<file path="src/rtl/leb128_encoder_if.sv">
// Value-in / byte-out stream bundle for the LEB128 encoder.
// slave is the encoder's view; master is the producer/sink side that drives it.
interface leb128_encoder_if;
  logic [63:0] in_data;
  logic        in_signed;
  logic        in_is32;
  logic        in_valid;
  logic        in_ready;
  logic [7:0]  out_byte;
  logic        out_valid;
  logic        out_ready;
  logic        out_last;
  logic [3:0]  out_index;

  modport slave (
    input  in_data, in_signed, in_is32, in_valid, out_ready,
    output in_ready, out_byte, out_valid, out_last, out_index
  );

  modport master (
    output in_data, in_signed, in_is32, in_valid, out_ready,
    input  in_ready, out_byte, out_valid, out_last, out_index
  );
endinterface

</file>
<file path="src/rtl/leb128_encoder.sv">
// Streaming SLEB128/ULEB128 encoder: one 32/64-bit value in, 1..10 bytes out.
// A 64-bit shift register supplies 7 bits per byte until the remainder is pure sign/zero fill.
module leb128_encoder (
  input  logic             clk,
  input  logic             reset,
  leb128_encoder_if.slave  bus
);

  typedef enum logic {IDLE, EMIT} state_t;

  state_t      state_q, state_d;
  logic [63:0] v_q, v_d;
  logic        signed_q, signed_d;
  logic [3:0]  index_q, index_d;
  logic [56:0] upper;
  logic        done;
  logic        emit;

  // The sequence ends once the bits above the current 7-bit group carry no information.
  always_comb begin
    upper = v_q[63:7];
    if (signed_q) begin
      done = ((upper == '0) && !v_q[6]) || ((&upper) && v_q[6]);
    end else begin
      done = (upper == '0);
    end
  end

  always_comb begin
    state_d  = state_q;
    v_d      = v_q;
    signed_d = signed_q;
    index_d  = index_q;
    case (state_q)
      IDLE: begin
        if (bus.in_valid) begin
          v_d      = bus.in_is32
                     ? {{32{bus.in_signed & bus.in_data[31]}}, bus.in_data[31:0]}
                     : bus.in_data;
          signed_d = bus.in_signed;
          index_d  = 4'd0;
          state_d  = EMIT;
        end
      end
      EMIT: begin
        if (bus.out_ready) begin
          if (done) begin
            state_d = IDLE;
          end else begin
            v_d     = {(signed_q ? {7{v_q[63]}} : 7'd0), v_q[63:7]};
            index_d = index_q + 4'd1;
          end
        end
      end
      default: state_d = IDLE;
    endcase
  end

  always_ff @(posedge clk) begin
    if (reset) begin
      state_q  <= IDLE;
      v_q      <= '0;
      signed_q <= 1'b0;
      index_q  <= 4'd0;
    end else begin
      state_q  <= state_d;
      v_q      <= v_d;
      signed_q <= signed_d;
      index_q  <= index_d;
    end
  end

  // Byte outputs are forced to zero outside EMIT so stale shift-register bits never leak.
  assign emit          = (state_q == EMIT);
  assign bus.in_ready  = (state_q == IDLE);
  assign bus.out_valid = emit;
  assign bus.out_last  = emit & done;
  assign bus.out_byte  = emit ? {~done, v_q[6:0]} : 8'h00;
  assign bus.out_index = emit ? index_q : 4'd0;

endmodule

</file>
<file path="src/flat_wrapper.sv">
// flat-port wrapper written by rule: the top's interface ports become plain ports
module leb128_encoder_flat 
  (clk, reset, bus_in_data, bus_in_signed, bus_in_is32, bus_in_valid, bus_out_ready, bus_in_ready, bus_out_byte, bus_out_valid, bus_out_last, bus_out_index);
  leb128_encoder_if bus_i ();
  input  logic clk;
  input  logic reset;
  input wire logic [$bits(bus_i.in_data)-1:0] bus_in_data;
  input wire logic [$bits(bus_i.in_signed)-1:0] bus_in_signed;
  input wire logic [$bits(bus_i.in_is32)-1:0] bus_in_is32;
  input wire logic [$bits(bus_i.in_valid)-1:0] bus_in_valid;
  input wire logic [$bits(bus_i.out_ready)-1:0] bus_out_ready;
  output wire logic [$bits(bus_i.in_ready)-1:0] bus_in_ready;
  output wire logic [$bits(bus_i.out_byte)-1:0] bus_out_byte;
  output wire logic [$bits(bus_i.out_valid)-1:0] bus_out_valid;
  output wire logic [$bits(bus_i.out_last)-1:0] bus_out_last;
  output wire logic [$bits(bus_i.out_index)-1:0] bus_out_index;
  assign bus_i.in_data = bus_in_data;
  assign bus_i.in_signed = bus_in_signed;
  assign bus_i.in_is32 = bus_in_is32;
  assign bus_i.in_valid = bus_in_valid;
  assign bus_i.out_ready = bus_out_ready;
  assign bus_in_ready = bus_i.in_ready;
  assign bus_out_byte = bus_i.out_byte;
  assign bus_out_valid = bus_i.out_valid;
  assign bus_out_last = bus_i.out_last;
  assign bus_out_index = bus_i.out_index;
  leb128_encoder u_core (.clk(clk), .reset(reset), .bus(bus_i));
endmodule
</file>
<file path="config.mk">
export PLATFORM = ihp-sg13g2
export DESIGN_NAME = leb128_encoder_flat
export DESIGN_NICKNAME = d
export VERILOG_FILES = /design/src/rtl/leb128_encoder_if.sv /design/src/rtl/leb128_encoder.sv /design/src/flat_wrapper.sv
export SDC_FILE = /design/constraint.sdc
export NUM_CORES = 1
export LEC_CHECK = 0
export ABC_AREA = 0
export BUFFER_PORTS_ARGS = -buffer_cell sg13g2_buf_1
export CORE_MARGIN = 30
export CORE_UTILIZATION = 30
export DETAILED_ROUTE_END_ITERATION = 16
export GPL_TIMING_DRIVEN = 0
export HOLD_SLACK_MARGIN = 0.1
export PLACE_DENSITY_LB_ADDON = 0.25
export SLEW_MARGIN = 20
export SYNTH_ARGS = -nofsm -noshare
export SYNTH_HDL_FRONTEND = slang
export SYNTH_SLANG_ARGS = --single-unit
</file>
<file path="constraint.sdc">
create_clock -name clk -period 2.8 [get_ports clk]
set_input_delay 0.42 -clock clk [delete_from_list [all_inputs] [get_ports clk]]
set_output_delay 0.42 -clock clk [all_outputs]
set_load 0.01 [all_outputs]
</file>
==> metrics.md, run 1 <==
| Metric | Value |
|---|---|
| Die area | `approximately 52000 sq um` |
| Post_cts resized | `0` |
| CTS buffer count | `17` |
| Sequential share of the synthesized area | `about 40%` |
| Worst min path class | `in2reg` |
| Arrival @ worst endpoint | `roughly 2.8 ns` |
| Worst path most repeated cell | `buf_1` |
| Yosys reg bits | `70` |
| Clock Latency Late Sink | `0.30 ns` |
| Vias | `between 4k and 5k` |
| Largest net degree at the start of global routing | `17` |
| Final period util | `94.11%` |
| Failing checks | `max-fanout violations` |
| Vias/cell | `5.652` |
| Final setup TNS | `0 ns` |
| Initial Util | `between 30% and 40%` |
| Outcome | `finished with violations` |
| Reg clk slew, reported paths | `around 0.03 ns` |
| Vias in the first global route | `roughly 4.6k` |
| Grt ovf | `0` |
| RSZ-0062 raised after global routing | `false` |
| Placed insts | `between 700 and 800` |
| WS Path Type | `reg2reg` |
| Type of origin of the critical path | `flip-flop` |
| CTS tree | `built` |
| Syn_area_per_cell | `~15 sq um` |
| Leading area contributor after synthesis | `dfrbpq_1` |
| Crit-path max cell delay | `around 0.4 ns` |
| N_taps | `0` |
| P&R area growth vs syn | `25.91%` |
| Synth top area cells | `dfrbpq_1 (40%), mux2_1 (13%), a21oi_1 (9.8%)` |
| Slew of the pin with the lowest slew margin | `~0.51 ns` |
| Core region area | `between 20000 and 30000 sq um` |
| Final #Nets | `834` |
| Post-DRT Antenna Nets | `0` |
| Initial antenna violation count | `0` |
| Final Critical Period | `2.635 ns` |
| Maxcap violations | `0` |
| Max Slew Vio Count | `0` |
| Fin. Hold Viols | `0` |
| Sink Count | `70` |
| CTS Root Cell | `buf_8` |
| ANT cells | `0` |
| DRC viols | `0` |
| IO Port Bufs | `between 80 and 90` |
| Wire length of the first global-routing pass | `34.18 mm` |
| Crit path max-delay family | `buffers and inverters` |
| First drt pass iteration count | `4` |
| Pwr Density | `about 290 nW/um^2` |
| Initial DRC count | `210` |
| Layout Skew | `0.006142 ns` |
| GRT Total Usage | `a little over 6%` |
| Leakage | `about 1100 nW` |
| Crit-path cells | `nand4_1, nor4_1, and4_1, a21oi_2, buf_1, a21oi_2, buf_16, buf_1, buf_16, buf_1, mux2_1` |
| Fin cells | `772` |
| Die Width | `228.7 um` |
| Cts hold-fix bufs | `0` |
| Final setup vio count | `0` |
| CP max FO | `8` |
| Crit end category | `flip-flop` |
| Post-synth top flop | `dfrbpq_1` |
| Synth warn | `1` |
| Cells after Synth | `roughly 550` |
| Max-fanout violation count | `1` |
| Worst Path Required | `about 3.0 ns` |
| Bufs and invs on worst path | `5` |
| Clock Path Buffers | `2` |
| Post-CTS Setup Repair Bufs | `0` |
| I/O pin count | `85` |
| Synth top area share | `40.17%` |
| Layout cell share with drive strength beyond 1 | `5.052%` |
| Post-Syn Area | `8537 sq um` |
| Wire length per cell | `roughly 30 um` |
| Post-Route WL | `about 24 mm` |
| H-tree levels | `4` |
| Synth cell types | `28` |
| Peak VDD IR | `5277 uV` |
| Slowest library cell on the worst path | `buf_1` |
| Fmax | `379.5 MHz` |
| Placer congestion estimate | `about 0.52` |
| Die H | `~230 um` |
| Slew margin rel. | `around 80%` |
| Row count | `44` |
| Dpl hpwl | `19.71 mm` |
[state kept, by name, indices dropped and copies added, names as in the netlist]
signal,cells
u_core.signed_q,1
u_core.index_q,4
u_core.bus.out_valid,1
u_core.v_q,64
[cell usage after synthesis (all sizes together), types with 5 or more instances]
library cell	number
a21oi	94
dfrbpq	70
nand2	70
mux2	66
nor2b	66
buf	46
nand2b	33
nor2	32
nand4	17
and2	16
nor4	16
nand3	8
nor3	5
[report_power, final]
group	switching [mW]	internal (mW)
Clock	0.373	0.865
Combinational	0.179	0.197
Sequential	0.0479	1.44
[final timing paths]
kind	start	end	slack (ns)	cells past startpoint
min reg2reg	u_core.index_q[2]	u_core.index_q[2]	0.35	2
min	bus_in_signed	u_core.signed_q	0.35	3
max reg2reg	u_core.v_q[50]	u_core.v_q[32]	0.16	11
max	u_core.v_q[50]	u_core.v_q[32]	0.16	11
[worst reg2reg max path, stage by stage (launching register included)]
cell	delay, ns
dfrbpq_1	0.27
nand4_1	0.18
nor4_1	0.31
and4_1	0.23
a21oi_2	0.05
buf_1	0.19
a21oi_2	0.14
buf_16	0.11
buf_1	0.40
buf_16	0.19
buf_1	0.23
mux2_1	0.22
[area by class of cell]
class                           instances  area, sq um
Fill cell                            1829        17190
Multi-Input combinational cell        431         4482
Sequential cell                        70         3429
Timing Repair Buffer                  125        907.2
Clock buffer                           17        749.3
Buffer                                 46        602.4
Tie cell                               70        508.0
Clock inverter                         10        54.43
Inverter                                3        16.33
[logic make-up after synthesis]
kind of cell | after synthesis | synth area share (%)
other cells | 1 | 0.08502
mux | 66 | 14.13
buf+inv | 49 | 7.248
compound gates | 97 | 10.52
simple gates | 268 | 27.84
flops | 70 | 40.17
[placed cells by master, fill, tap and decap left out, types with 2 or more instances in the layout]
master and count:
a21o_1 2, a21oi_1 92, a21oi_2 2, and2_1 16
buf_1 163, buf_16 23, dfrbpq_1 70, inv_1 13
mux2_1 61, mux2_2 5, nand2_1 70, nand2b_1 33
nand3_1 8, nand3b_1 2, nand4_1 17, nor2_1 31
nor2b_1 65, nor3_1 4, nor4_1 12, nor4_2 4
or2_1 2, tiehi 70
[routing by layer]
metal   track usage, %  routed length, um  up-vias
Metal5               0                 21        -
Metal4               0                556        2
Metal3           10.24              10950       89
Metal2           14.36              11980     1965
Metal1               -                  -     2307
[stage by stage]
stage	worst slack (ns)	utilization, %	hold WS [ns]	instance area, sq um	power, mW
floorplan	1.465	-	0.3048	9038	1.741
detailed placement	0.1661	35.59	0.3399	9945	1.869
finish	0.1649	38.47	0.3489	10750	3.097
global route	0.02661	38.47	0.3486	10750	3.197
CTS	0.1265	38.47	0.3290	10750	3.114
global placement	0.9955	34.47	0.3216	9633	1.842
No activity file was read; power rests on OpenSTA's default activity.
==> run 2, diff against run 1 <==
- CORE_ASPECT_RATIO: unset -> 0.5
- RECOVER_POWER: unset -> 25
==> metrics.md, run 2 (synthesis gave the netlist of run 1 again) <==
| Metric | Value |
|---|---|
| Reg clk slew, reported paths | `approximately 0.030 ns` |
| Most common cell after layout, fill and taps aside | `buf_1` |
| First drt pass iteration count | `6` |
| Arrival @ worst endpoint | `2.63 ns` |
| RSZ-0062 raised after global routing | `false` |
| Hold slack | `roughly 0.34 ns` |
| GRT Total Usage | `5.658%` |
| Layout cell share with drive strength beyond 1 | `~4.3%` |
| Row count | `31` |
| Post-DRT Antenna Nets | `0` |
| Final setup vio count | `0` |
| CTS Root Cell | `buf_8` |
| Die area | `53530 sq um` |
| IO Port Bufs | `82` |
| Sink Count | `70` |
| Slowest library cell on the worst path | `nor4_1` |
| Crit path max-delay family | `buffers and inverters` |
| Final Critical Period | `2.458 ns` |
| Bufs and invs on worst path | `5` |
| Slew of the pin with the lowest slew margin | `roughly 0.27 ns` |
| Clock Latency Late Sink | `between 0.2 and 0.3 ns` |
| Grt ovf | `0` |
| Vias/cell | `between 5 and 6` |
| Initial Util | `30.60%` |
| Final total power | `around 3.1 mW` |
| Crit end category | `flip-flop` |
| Internal power | `2.477 mW` |
| Vias in the first global route | `approximately 4.5k` |
| Worst path most repeated cell | `buf_1` |
| Core region area | `~28000 sq um` |
| Max reg flops | `64` |
| Post-Route WL | `around 23 mm` |
| P&R area growth vs syn | `24.00%` |
| Outcome | `finished with violations` |
| CP max FO | `8` |
| Final period util | `87.80%` |
| Most frequent cells in the layout | `buf_1 (167), a21oi_1 (94), nand2_1 (70), dfrbpq_1 (70), tiehi (70)` |
| Switching power | `0.5942 mW` |
| ANT cells | `0` |
| Fmax | `~410 MHz` |
| Fill cell count | `1862` |
| Crit-path max cell delay | `between 0.2 and 0.3 ns` |
| Worst min path class | `in2reg` |
| Type of origin of the critical path | `flip-flop` |
| Placer congestion estimate | `slightly below 0.5` |
| Biggest regs | `u_core.v_q x64, u_core.index_q x4` |
| Worst Path Required | `between 2 and 3 ns` |
| Dpl hpwl | `~19 mm` |
| Clock power share | `approximately two fifths` |
| Fin cells | `772` |
| Die Width | `around 300 um` |
| Initial DRC count | `roughly 250` |
| WS Path Type | `reg2reg` |
| Leakage | `1118 nW` |
| Final setup TNS | `0 ns` |
| Cts hold-fix bufs | `0` |
| Initial antenna violation count | `0` |
| Register share of total power | `between 40% and 50%` |
| Fin util | `between 30% and 40%` |
| Largest net degree at the start of global routing | `17` |
| CTS tree | `built` |
| Fin. Hold Viols | `0` |
| Wire length per cell | `~29 um` |
| Max Slew Vio Count | `0` |
| I/O pin count | `85` |
| Peak VDD IR | `~3500 uV` |
| Slew margin rel. | `89.04%` |
| Combinational share of power | `between 10 and 15%` |
| CTS buffer count | `17` |
| Clock Path Buffers | `2` |
| Largest Register | `u_core.v_q` |
| N_taps | `0` |
| Max-fanout violation count | `1` |
| Placed insts | `roughly 740` |
| Crit-path cells | `nand4_1, nor4_1, and4_1, a21oi_1, buf_1, a21oi_1, buf_16, buf_2, buf_1, buf_1, mux2_1` |
| Pwr Density | `between 200 and 300 nW/um^2` |
| Die H | `179.3 um` |
| Wire length of the first global-routing pass | `about 34 mm` |
| Layout Skew | `0.004725 ns` |
| DRC viols | `0` |
| Failing checks | `max-fanout violations` |
| Net Sw Frac | `19.34%` |
| Final #Nets | `between 800 and 900` |
| Vias | `roughly 4.3k` |
| H-tree levels | `4` |
| Maxcap violations | `0` |
==> run 2: layer usage <==
layer	part of all wire (%)	vias up	routed length (um)	track usage (%)
Metal2	57	1864	12780	14.94
Metal5	0.10	-	23	0
Metal1	-	2300	-	-
Metal4	2.3	4	511	0.02460
Metal3	41	83	9286	8.457
==> run 2: tightest hold or removal path, cell delays in order <==
cell	delay (ns)
buf_1	0.08
nand2_1	0.04
a21oi_1	0.05
==> run 2: layout make-up <==
type | instances | area [sq um] | area share [%]
clock buffer | 17 | 749.3 | 7.079
timing repair buffer | 125 | 909.0 | 8.588
buffer | 46 | 448.2 | 4.234
tie | 70 | 508.0 | 4.799
sequential | 70 | 3429 | 32.40
clock inverter | 10 | 54.43 | 0.5142
inverter | 3 | 16.33 | 0.1543
multi-input combinational | 431 | 4471 | 42.24
==> run 2: power groups by stage <==
stage          logic [mW]  clock network [mW]  registers [mW]
6_report            0.352                1.24            1.48
5_1_grt             0.389                1.30            1.49
4_1_cts             0.379                1.26            1.48
3_5_place_dp        0.378                   0            1.49
3_3_place_gp        0.351                   0            1.49
2_1_floorplan       0.269                   0            1.47
==> run 2: final timing paths <==
path | from | end | slack [ns] | depth (start not counted)
max reg2reg | u_core.v_q[50] | u_core.v_q[8] | 0.34 | 11
min reg2reg | u_core.index_q[2] | u_core.index_q[2] | 0.34 | 2
min | bus_in_signed | u_core.signed_q | 0.34 | 3
max | u_core.v_q[50] | u_core.v_q[8] | 0.34 | 11
==> run 2: repair_timing <==
action,in CTS,in global routing
endpoints found under the setup margin,0,43
gates resized for setup,0,1
setup buffers,0,0
==> run 2: through the flow <==
step	cell area (sq um)	setup WS (ns)
after CTS	10740	0.09478
after detailed placement	9937	0.1139
after global placement	9633	1.060
final	10590	0.3417
after global routing	10590	0.1254
after floorplan	9038	1.465
==> run 3, diff against run 2 <==
- clock period: 2.8 -> 2.6 ns (I/O delays scaled with it)
==> metrics.md, run 3 (synthesis gave the netlist of run 1 again) <==
| Metric | Value |
|---|---|
| Outcome | `finished with violations` |
| Failing checks | `max-fanout violations` |
| Reg clk slew, reported paths | `roughly 0.030 ns` |
| Final setup vio count | `0` |
| Vias in the first global route | `about 4.5k` |
| H-tree levels | `4` |
| Placer congestion estimate | `about 0.48` |
| Vias/cell | `5.514` |
| CTS buffer count | `17` |
| GRT Total Usage | `between 5 and 6%` |
| Wire length per cell | `29.27 um` |
| Fin. Hold Viols | `0` |
| Pwr Density | `a little over 300 nW/um^2` |
| CTS Root Cell | `buf_8` |
| Vias | `approximately 4.3k` |
| Peak VDD IR | `3784 uV` |
| Final period util | `roughly 90%` |
| Worst min path class | `in2reg` |
| Type of origin of the critical path | `flip-flop` |
| Initial Util | `just over 30%` |
| Final total power | `around 3.3 mW` |
| Metal4 Track Usage GR | `0.02460%` |
| Pre-CTS WS | `-0.08608 ns` |
| RR Startpoint | `u_core.v_q[50]` |
| GR Util Metal3 | `about 8.5%` |
| GR peak layer | `Metal2` |
| Dpl hpwl | `18.85 mm` |
| Crit end category | `flip-flop` |
| Crit-path max cell delay | `around 0.29 ns` |
| Post-CTS Setup Repair Bufs | `0` |
| Fmax | `between 400 and 500 MHz` |
| Crit-path cells | `nand4_1, nor4_1, and4_1, a21oi_1, buf_1, a21oi_2, buf_16, buf_2, buf_1, buf_1, mux2_1` |
| CTS tree | `built` |
| Worst Path Required | `roughly 2.8 ns` |
| Worst path most repeated cell | `buf_1` |
| N_taps | `0` |
| ANT cells | `0` |
| Most common cell after layout, fill and taps aside | `buf_1` |
| Maxcap violations | `0` |
| Fill cell count | `1857` |
| Largest net degree at the start of global routing | `17` |
| Largest Register | `u_core.v_q` |
| Layout Skew | `~0.006 ns` |
| DRC viols | `0` |
| Core region area | `~28000 sq um` |
| I/O pin count | `85` |
| Final #Nets | `between 800 and 900` |
| Most frequent cells in the layout | `buf_1 (165), a21oi_1 (93), nand2_1 (70), dfrbpq_1 (70), tiehi (70)` |
| Worst setup path startpoint | `u_core.v_q[50]` |
| Post-Route WL | `about 23 mm` |
| Initial antenna violation count | `0` |
| Die H | `between 150 and 200 um` |
| RSZ-0062 raised after global routing | `false` |
| Leakage | `between 1000 and 1500 nW` |
| Fin util | `a little under two fifths` |
| Area post-placement | `just under 10000 sq um` |
| Initial DRC count | `between 200 and 300` |
| Max Slew Vio Count | `0` |
| Slew margin rel. | `about nine tenths` |
| P&R area growth vs syn | `24.53%` |
| Die area | `about 54000 sq um` |
| Post-DRT Antenna Nets | `0` |
| Clock Latency Late Sink | `0.29 ns` |
| CP max FO | `8` |
| Final worst slack | `~0.2 ns` |
| Min-delay src | `bus_in_signed` |
| Metal2 Usage GRT | `14.94%` |
| Sink Count | `70` |
| Clock Path Buffers | `2` |
| Final instance area | `between 10000 and 15000 sq um` |
| Layout cell share with drive strength beyond 1 | `under 10%` |
| First drt pass iteration count | `6` |
| Max-fanout violation count | `1` |
| Final Critical Period | `about 2.4 ns` |
| Grt ovf | `0` |
| Slowest library cell on the worst path | `nor4_1` |
| Die Width | `298.6 um` |
| Slew of the pin with the lowest slew margin | `0.2744 ns` |
| Wire length of the first global-routing pass | `between 30 and 40 mm` |
| IO Port Bufs | `between 80 and 90` |
| WS Path Type | `reg2reg` |
| Max reg flops | `64` |
| Biggest regs | `u_core.v_q x64, u_core.index_q x4` |
| Arrival @ worst endpoint | `between 2 and 3 ns` |
| Row count | `31` |
[run 3: cell types whose count changed in the layout (fill, tap and decap cells not counted)]
cell and delta:
a21oi_1 -1, a21oi_2 +1, buf_1 -2, buf_16 +1
buf_2 +1
[run 3: layout make-up]
class	count	area, sq um	share of cell area (%)
multi-input combinational	431	4476	42.11
sequential	70	3429	32.26
timing repair buffer	125	910.8	8.568
clock buffer	17	749.3	7.049
tie	70	508.0	4.779
buffer	46	486.3	4.574
clock inverter	10	54.43	0.5120
inverter	3	16.33	0.1536
[run 3: report_power, final]
group,internal [mW],switching [mW]
Sequential,1.55,0.0517
Combinational,0.197,0.189
Clock,0.931,0.401
Total,2.67,0.642
[run 3: layer usage]
| layer | vias up | routed length, um |
|---|---|---|
| Metal3 | 88 | 9293 |
| Metal5 | - | 21 |
| Metal4 | 2 | 523 |
| Metal1 | 2300 | - |
| Metal2 | 1867 | 12760 |
[run 3: what timing repair did]
action | CTS | global route
pin swaps | 0 | 0
hold buffers | 0 | 0
endpoints found under the setup margin | 48 | 7
gates resized for setup | 1 | 1
endpoints found under the hold margin | 0 | 0
[run 3: worst paths after layout]
| path | endpoint | slack (ns) | cells after the start |
|---|---|---|---|
| worst max-delay path | u_core.v_q[56] | 0.21 | 11 |
| worst min-delay path | u_core.signed_q | 0.30 | 3 |
| worst max register to register | u_core.v_q[56] | 0.21 | 11 |
| worst min register to register | u_core.index_q[2] | 0.34 | 2 |
[run 3: critical path: cells and delay by family (launching register included)]
family / cells / cell delay (ns)
buffers and inverters: 5 / 0.95
AOI/OAI and AO/OA: 2 / 0.20
DFF: 1 / 0.24
and+or+nand+nor: 3 / 0.67
muxes: 1 / 0.21
[run 3: per-stage QoR]
step / setup TNS, ns / hold slack (ns) / std cells
6_report: 0 / 0.3036 / 772
5_1_grt: 0 / 0.2988 / 772
3_3_place_gp: 0 / 0.3283 / 702
3_5_place_dp: -2.920 / 0.3403 / 744
2_1_floorplan: 0 / 0.3048 / 620
4_1_cts: 0 / 0.2853 / 771
